<file path="config.mk">
export PLATFORM = asap7
export DESIGN_NAME = response_gold_mem
export DESIGN_NICKNAME = d
export VERILOG_FILES = /design/src/rtl/response_gold_mem.sv
export SDC_FILE = /design/constraint.sdc
export NUM_CORES = 1
export LEC_CHECK = 0
export BUFFER_PORTS_ARGS = -buffer_cell BUFx2_ASAP7_75t_R
export CORE_MARGIN = 2
export CORE_UTILIZATION = 45
export CORNER = BC
export CTS_BUF_LIST = BUFx2_ASAP7_75t_R BUFx4_ASAP7_75t_R BUFx8_ASAP7_75t_R
export DETAILED_ROUTE_END_ITERATION = 7
export GPL_TIMING_DRIVEN = 0
export SETUP_SLACK_MARGIN = 30.0
export SYNTH_ARGS = -nofsm -noshare
export SYNTH_HDL_FRONTEND = slang
export SYNTH_SLANG_ARGS = --single-unit
</file>
<file path="constraint.sdc">
# times in ps, capacitances in fF
create_clock -name CK -period 300 [get_ports CK]
set_clock_uncertainty 10 [all_clocks]
set_input_delay 90 -clock CK [delete_from_list [all_inputs] [get_ports CK]]
set_output_delay 90 -clock CK [all_outputs]
set_load 5 [all_outputs]
</file>
<file path="src/rtl/response_gold_mem.sv">
// DEPTH x 1 golden response table: synchronous write, asynchronous read.
// Contents are deliberately not reset so a loaded table survives a reset.
module response_gold_mem #(
   parameter int N_IN  = 5,
   parameter int DEPTH = 2**N_IN
) (
   input  logic            CK,
   input  logic            we,
   input  logic [N_IN-1:0] waddr,
   input  logic            wdata,
   input  logic [N_IN-1:0] raddr,
   output logic            rdata
);

   logic mem [DEPTH];

   always_ff @(posedge CK) begin
      if (we) mem[waddr] <= wdata;
   end

   assign rdata = mem[raddr];

endmodule

</file>
=== Word level (Yosys, flattened, before mapping) ===
Memory sizes are Yosys's and may differ from the RTL's.
Index checks and enable logic that the tools add are counted.
W data, S select, Z words.

* Flip-flop bits (word level): 0
* Memory bits (writable): 32
* Logic and storage cells: 3
* Memories: 1

{| class="wikitable"
|+ Memories
! name !! depth !! width !! rd ports !! clocked after memory_dff !! write ports !! RTL line !! RTL
|-
| mem || 32 || 1 || 1 || 0 || 1 || 15 || <nowiki>logic mem [DEPTH];</nowiki>
|}

* Muxes and demuxes: 2

{| class="wikitable"
|+ Operators with widths
! cell !! count
|-
| $mux W1 || 2
|}

=== Logic depth before layout (Yosys ltp) ===
Gate-level depths: netlist (run 1).

* Depth in word-level cells: 2
* Gate-level depth with buffers: 6

=== Worst setup path before layout (run 1) ===
OpenSTA, ideal clock, no wires.

* Kind: input -> output
* From: in raddr[1]
* To: out rdata
* Arrival time: 207.6 ps
* Required time: 200.0 ps
* Slack: -7.6 ps
* Cell stages on the path: 6
* Path buffers: 1
* Path through: BUFx3 NAND2x1 OA211x2 OR3x1 AND4x1 OR4x1

* Word-level cells in the longest chain between the ends: 1

{| class="wikitable"
|+ RTL lines
! item !! RTL line !! RTL
|-
| start: declaration || 11 || <nowiki>input logic [N_IN-1:0] raddr,</nowiki>
|-
| $mem_v2 Z32 W1 || - ||
|-
| end: declaration || 12 || <nowiki>output logic rdata</nowiki>
|}

No other way between the ends.

=== Worst setup path after layout (run 1) ===
Same ends and word-level chain as after synthesis.

==> run_results.csv, run 1 <==
group,metric,value,unit
status,status,"finished, violations left",
status,violations,"setup timing",
critical_path,crit_type,"in2out",
clock_tree,clkTransAtPathRegs,20,ps
detailed_routing,ant_nets,0,
die,dieArea,135,µm²
flow_run,drv_cap,0,
place,place.gp.congestion,0.545,
clock_tree,clk_latency,36,ps
hold_path,hold_path_end,"mem[5]",
hold_path,min_path_cells,2,
critical_path,rr_worst_depth,2,
clock_tree,post-cts-setup-buffers,0,
synthesis,post_synth_fa_ha_maj_area_fraction,0,%
timing,fmax,3000,MHz
critical_path,cp-end-kind,"output port",
final_layout,layout_common_cells,"DFFHQNx1, NAND2x1, BUFx2",
final_layout,largestRegisters,"mem: 32 flops",
critical_path,arrival,233,ps
timing,fin_tns_setup,-33.3,ps
pwr,leakagePower,18.5,nW
clock_tree,cts_made_buffers,5,
synthesis,ys_types,18,
global_routing,grt_overflow,0,
critical_path,r2r-end,"mem[2]",
clock_tree,clk_path_buf_depth,2,
global_routing,use_m4,1.94,%
synthesis,yosys_warnings,1,
global_routing,globalRoutem2Util,12.5,%
critical_path,critPathMaxFanout,7,
clock_tree,cts_tree,"built",
synthesis,synth_comb_area_leader,"simple AND/OR/NAND/NOR gates",
die,io_pins,14,
timing,relSlewSlack,86.3,%
place,placed_area,29.1,µm²
detailed_routing,drcViolationCount,0,
synthesis,synth_xor_area_share,0,%
pwr,peakVddDrop,2.22,mV
synthesis,synth_cells,230,
place,hpwlAfterDp,402,µm
critical_path,cp-start-kind,"input port",
die,start_util,47.6,%
clock_tree,cts-htree-levels,2,
detailed_routing,wl,550,µm
global_routing,grt_util_m3,9.22,%
hold_path,hp-start,"mem[5]",
critical_path,r2r-start,"mem[2]",
place,pre_cts_ws,-52.2,ps
pwr,power,0.451,mW
final_layout,largest_register_ffs,32,
final_layout,final_common_cell,"DFFHQNx1",
final_layout,diodes,0,
global_routing,grt_max_degree,11,
synthesis,ys_seq_elements,32,
final_layout,area_growth,15.1,%
final_layout,instances_no_fill,306,
global_routing,grt_pass1_wl,888,µm
global_routing,busiest_layer,"M2",
detailed_routing,first_pass_iters,2,
timing,slew_violations,0,
die,die_h,11.6,µm
timing,setup_ws,-33.3,ps
synthesis,synth_compound_area_share,18.9,%
global_routing,grt_pass1_vias,1820,
synthesis,synthSimpleGateAreaFrac,36.7,%
global_routing,grt_usage,5.08,%
die,core-area,55.1,µm²
detailed_routing,vias,1962,
timing,setup_viol,1,
synthesis,synth_fp_nets,243,
clock_tree,root_buffer,"BUFx2",
synthesis,seq_area_frac_synth,35.6,%
final_layout,fillers,318,
synthesis,syn_area,26.2,µm²
timing,min_period_over_period,111,%
detailed_routing,drtIter0Drc,20,
final_layout,num-nets-final,265,
timing,rsz0062_at_grt,"true",
die,die_x,11.6,µm
critical_path,required,200,ps
final_layout,drive_above_1_share,30.6,%
final_layout,largest_register,"mem",
detailed_routing,wl_per_cell,1.80,µm
timing,hold_slack,35.3,ps
synthesis,synth.avg_cell_area,0.114,µm²
critical_path,rrSetupSlack,212,ps
final_layout,final_util,54.7,%
final_layout,final_area,30.2,µm²
timing,tightestPinTransition,43.8,ps
timing,min_period,333,ps
hold_path,min_path_type,"reg2reg",
detailed_routing,vias_per_cell,6.41,
clock_tree,clock_sinks,32,
place,dp_cells,297,
pwr,pwr_density_cell,15000,mW/mm²
timing,hold_violations,0,
die,rows,27,
place,io_buffers,13,
-- kinds of logic (layout without fill, tap and decap cells) --
logic type             count (synthesis)  count (layout)
and+or+nand+nor                      109             109
AOI/OAI and AO/OA                     48              48
buffers and inverters                 41              63
DFF                                   32              32
-- Yosys cell counts --
library cell / instances / share of area [%]
AOI21x1: 3 / 1.3
BUFx3: 1 / 0.33
AND3x1: 22 / 7.3
DFFHQNx1: 32 / 36
OAI21x1: 3 / 1.3
INVx1: 26 / 4.3
AND2x2: 9 / 3.0
BUFx6f: 1 / 0.56
OR4x1: 1 / 0.39
OA211x2: 16 / 7.1
NAND2x1: 29 / 9.7
AO21x1: 18 / 6.0
OA21x2: 8 / 3.1
NOR2x1: 16 / 5.3
AND4x1: 4 / 1.6
OR3x1: 24 / 8.0
OR2x2: 4 / 1.3
BUFx2: 13 / 3.6
-- routing by layer --
layer  up-vias  routed length [µm]
M5           0                   7
M3          93                 247
M2        1051                 246
M4           7                  48
M7           -                   0
M1         811                   -
M6           0                   0
-- worst max-delay path by stage --
| stage | start | endpoint |
|---|---|---|
| CTS | raddr[1] | rdata |
| finish | raddr[1] | rdata |
| floorplan | raddr[1] | rdata |
| global placement | raddr[1] | rdata |
| global route | raddr[1] | rdata |
| detailed placement | raddr[1] | rdata |
-- area by class of cell --
| class | instances | area, µm² | share of cell area [%] |
|---|---|---|---|
| buffer | 15 | 1.49 | 4.93 |
| clock buffer | 6 | 0.437 | 1.45 |
| clock inverter | 1 | 0.0583 | 0.193 |
| inverter | 26 | 1.17 | 3.87 |
| multi-input combinational | 157 | 14.6 | 48.5 |
| sequential | 32 | 9.33 | 30.9 |
| tap | 54 | 1.57 | 5.22 |
| timing repair buffer | 15 | 1.47 | 4.88 |
-- critical path: stages --
cell and delay (ps):
BUFx12f 12, BUFx12f 14, NAND2x1 6, OA211x2 28
OR3x1 21, AND4x1 13, OR4x2 31, BUFx6f 15
-- power breakdown --
group / internal [mW] / total [mW] / switching (mW) / leakage, nW
Combinational: 0.0716 / 0.128 / 0.0568 / 13.4
Sequential: 0.219 / 0.241 / 0.0220 / 4.83
Clock: 0.0278 / 0.0819 / 0.0541 / 0.294
-- timing repair --
| action | CTS | global route |
|---|---|---|
| pin swaps | 3 | 3 |
| endpoints found under the setup margin | 1 | 1 |
| resized for setup | 13 | 0 |
| gates cloned | 2 | 0 |
| hold buffers | 0 | 0 |
Note: power is estimated with default switching activity, not from simulation.
==> inputs of run 2 (changes only) <==
Settings changed: PLACE_DENSITY set to 0.74.
Clock period 300 ps to 380 ps, I/O delays scaled along.
==> run_results.csv, run 2 (synthesized netlist as in run 1, its figures left out) <==
group,metric,value,unit
detailed_routing,drcViolationCount,0,
timing,setup_viol,0,
timing,tightestPinTransition,41.6,ps
timing,fmax,2630,MHz
detailed_routing,first_pass_iters,2,
final_layout,area_growth,16.3,%
pwr,net-switching-power,0.105,mW
die,io_pins,14,
timing,slew_violations,0,
final_layout,drive_above_1_share,31.2,%
place,io_buffers,13,
detailed_routing,wl,493,µm
die,dieArea,135,µm²
flow_run,drv_cap,0,
global_routing,grt_max_degree,11,
final_layout,layout_common_cells,"DFFHQNx1, BUFx2, NAND2x1",
critical_path,crit_type,"in2out",
critical_path,cp_cell_sequence,"BUFx12f -> BUFx12f -> NAND2x1 -> OA211x2 -> OR3x1 -> AND4x1 -> OR4x2 -> BUFx6f",
timing,min_period,380,ps
critical_path,required,256,ps
pwr,leakagePower,18.9,nW
pwr,power_frac_seq,53.6,%
critical_path,slowest_delay,32,ps
status,status,"finished, final reports clean",
die,start_util,47.6,%
die,core-area,55.1,µm²
global_routing,grt_pass1_wl,812,µm
pwr,p_sw_share,29.4,%
global_routing,grt_overflow,0,
die,die_h,11.6,µm
final_layout,largest_register,"mem",
timing,relSlewSlack,87.0,%
place,place.gp.congestion,0.538,
pwr,clockPowerShare,17.9,%
clock_tree,root_buffer,"BUFx2",
detailed_routing,wl_per_cell,1.61,µm
critical_path,crit_family,"simple AND/OR/NAND/NOR gates",
detailed_routing,ant_nets,0,
detailed_routing,drtIter0Drc,31,
timing,setup_ws,0.314,ps
die,die_x,11.6,µm
critical_path,cp-end-kind,"output port",
critical_path,critPathMaxFanout,6,
pwr,p_int,0.252,mW
final_layout,num-nets-final,266,
final_layout,diodes,0,
clock_tree,clkTransAtPathRegs,20,ps
critical_path,worst_path_max_delay_cell,"OR4x2",
global_routing,grt_usage,4.54,%
timing,hold_violations,0,
clock_tree,cts_tree,"built",
die,rows,27,
clock_tree,clk_path_buf_depth,2,
critical_path,cp-start-kind,"input port",
detailed_routing,vias_per_cell,6.28,
clock_tree,cts-htree-levels,2,
place,pre_cts_ws,-18.8,ps
pwr,peakVddDrop,2.42,mV
global_routing,grt_pass1_vias,1719,
clock_tree,clk_latency,36,ps
critical_path,arrival,256,ps
pwr,pwr_density_cell,11700,mW/mm²
timing,rsz0062_at_grt,"true",
detailed_routing,vias,1929,
pwr,p_comb_share,28.5,%
critical_path,crit_top_cell,"BUFx12f",
hold_path,min_path_type,"reg2reg",
clock_tree,clock_sinks,32,
critical_path,path_buf_inv,3,
timing,min_period_over_period,99.9,%
clock_tree,cts_made_buffers,5,
place,hpwlAfterDp,381,µm
final_layout,largest_register_ffs,32,
final_layout,final_common_cell,"DFFHQNx1",
pwr,power,0.357,mW
final_layout,largestRegisters,"mem: 32 flops",
[run 2: cell types whose count changed in the layout (fill, tap and decap cells not counted), sizes merged]
cell	change
BUF	+1
[run 2: layout make-up]
| class | instances | area, µm² |
|---|---|---|
| Buffer | 15 | 1.49 |
| Clock buffer | 6 | 0.437 |
| Clock inverter | 1 | 0.0583 |
| Fill cell | 320 | 24.6 |
| Inverter | 26 | 1.17 |
| Multi-Input combinational cell | 157 | 14.7 |
| Sequential cell | 32 | 9.33 |
| Tap cell | 54 | 1.57 |
| Timing Repair Buffer | 16 | 1.74 |
[run 2: metrics by stage]
| step | util, % | cells | setup TNS (ps) | hold WS [ps] | cell area (µm²) |
|---|---|---|---|---|---|
| final | 55.3 | 307 | 0 | 35.3 | 30.5 |
| after global routing | 55.3 | 307 | -2.51 | 37.1 | 30.5 |
| after CTS | 55.1 | 306 | 0 | 35.5 | 30.4 |
| after detailed placement | 52.8 | 297 | -18.8 | 34.9 | 29.1 |
| after global placement | 52.8 | 297 | -18.5 | 34.7 | 29.1 |
| after floorplan | - | 230 | 0 | 33.6 | 26.6 |
[run 2: final timing paths]
path | start | slack (ps) | cells past startpoint | to
setup / recovery | raddr[1] | 0.3 | 8 | rdata
hold / removal | mem[13] | 35 | 2 | mem[13]
setup reg to reg | mem[31] | 291 | 2 | mem[31]
hold reg to reg | mem[13] | 35 | 2 | mem[13]
[run 2: tightest hold or removal path, cell delays in order, from the launching register on]
cell,delay (ps)
DFFHQNx1,36
INVx1,7
AO21x1,15
[run 2: power by group through the flow]
stage | Sequential, mW | Combinational, mW | Clock, mW
after floorplan | 0.194 | 0.0838 | 0
after global placement | 0.196 | 0.0954 | 0
after detailed placement | 0.196 | 0.0969 | 0
after CTS | 0.191 | 0.101 | 0.0647
after global routing | 0.193 | 0.107 | 0.0678
final | 0.191 | 0.102 | 0.0640
[run 2: per-layer routing]
metal  GRT usage, %  wire (µm)
M3             8.66        229
M7                0          0
M6                0          0
M5             1.39         11
M4             1.06         26
M2             10.9        226
[run 2: what timing repair did]
action,in CTS,in global routing
gates resized for setup,15,0
setup buffers,1,0
pin swaps,12,4
gates cloned,1,1
setup endpoints to repair,1,1
hold buffers,0,0
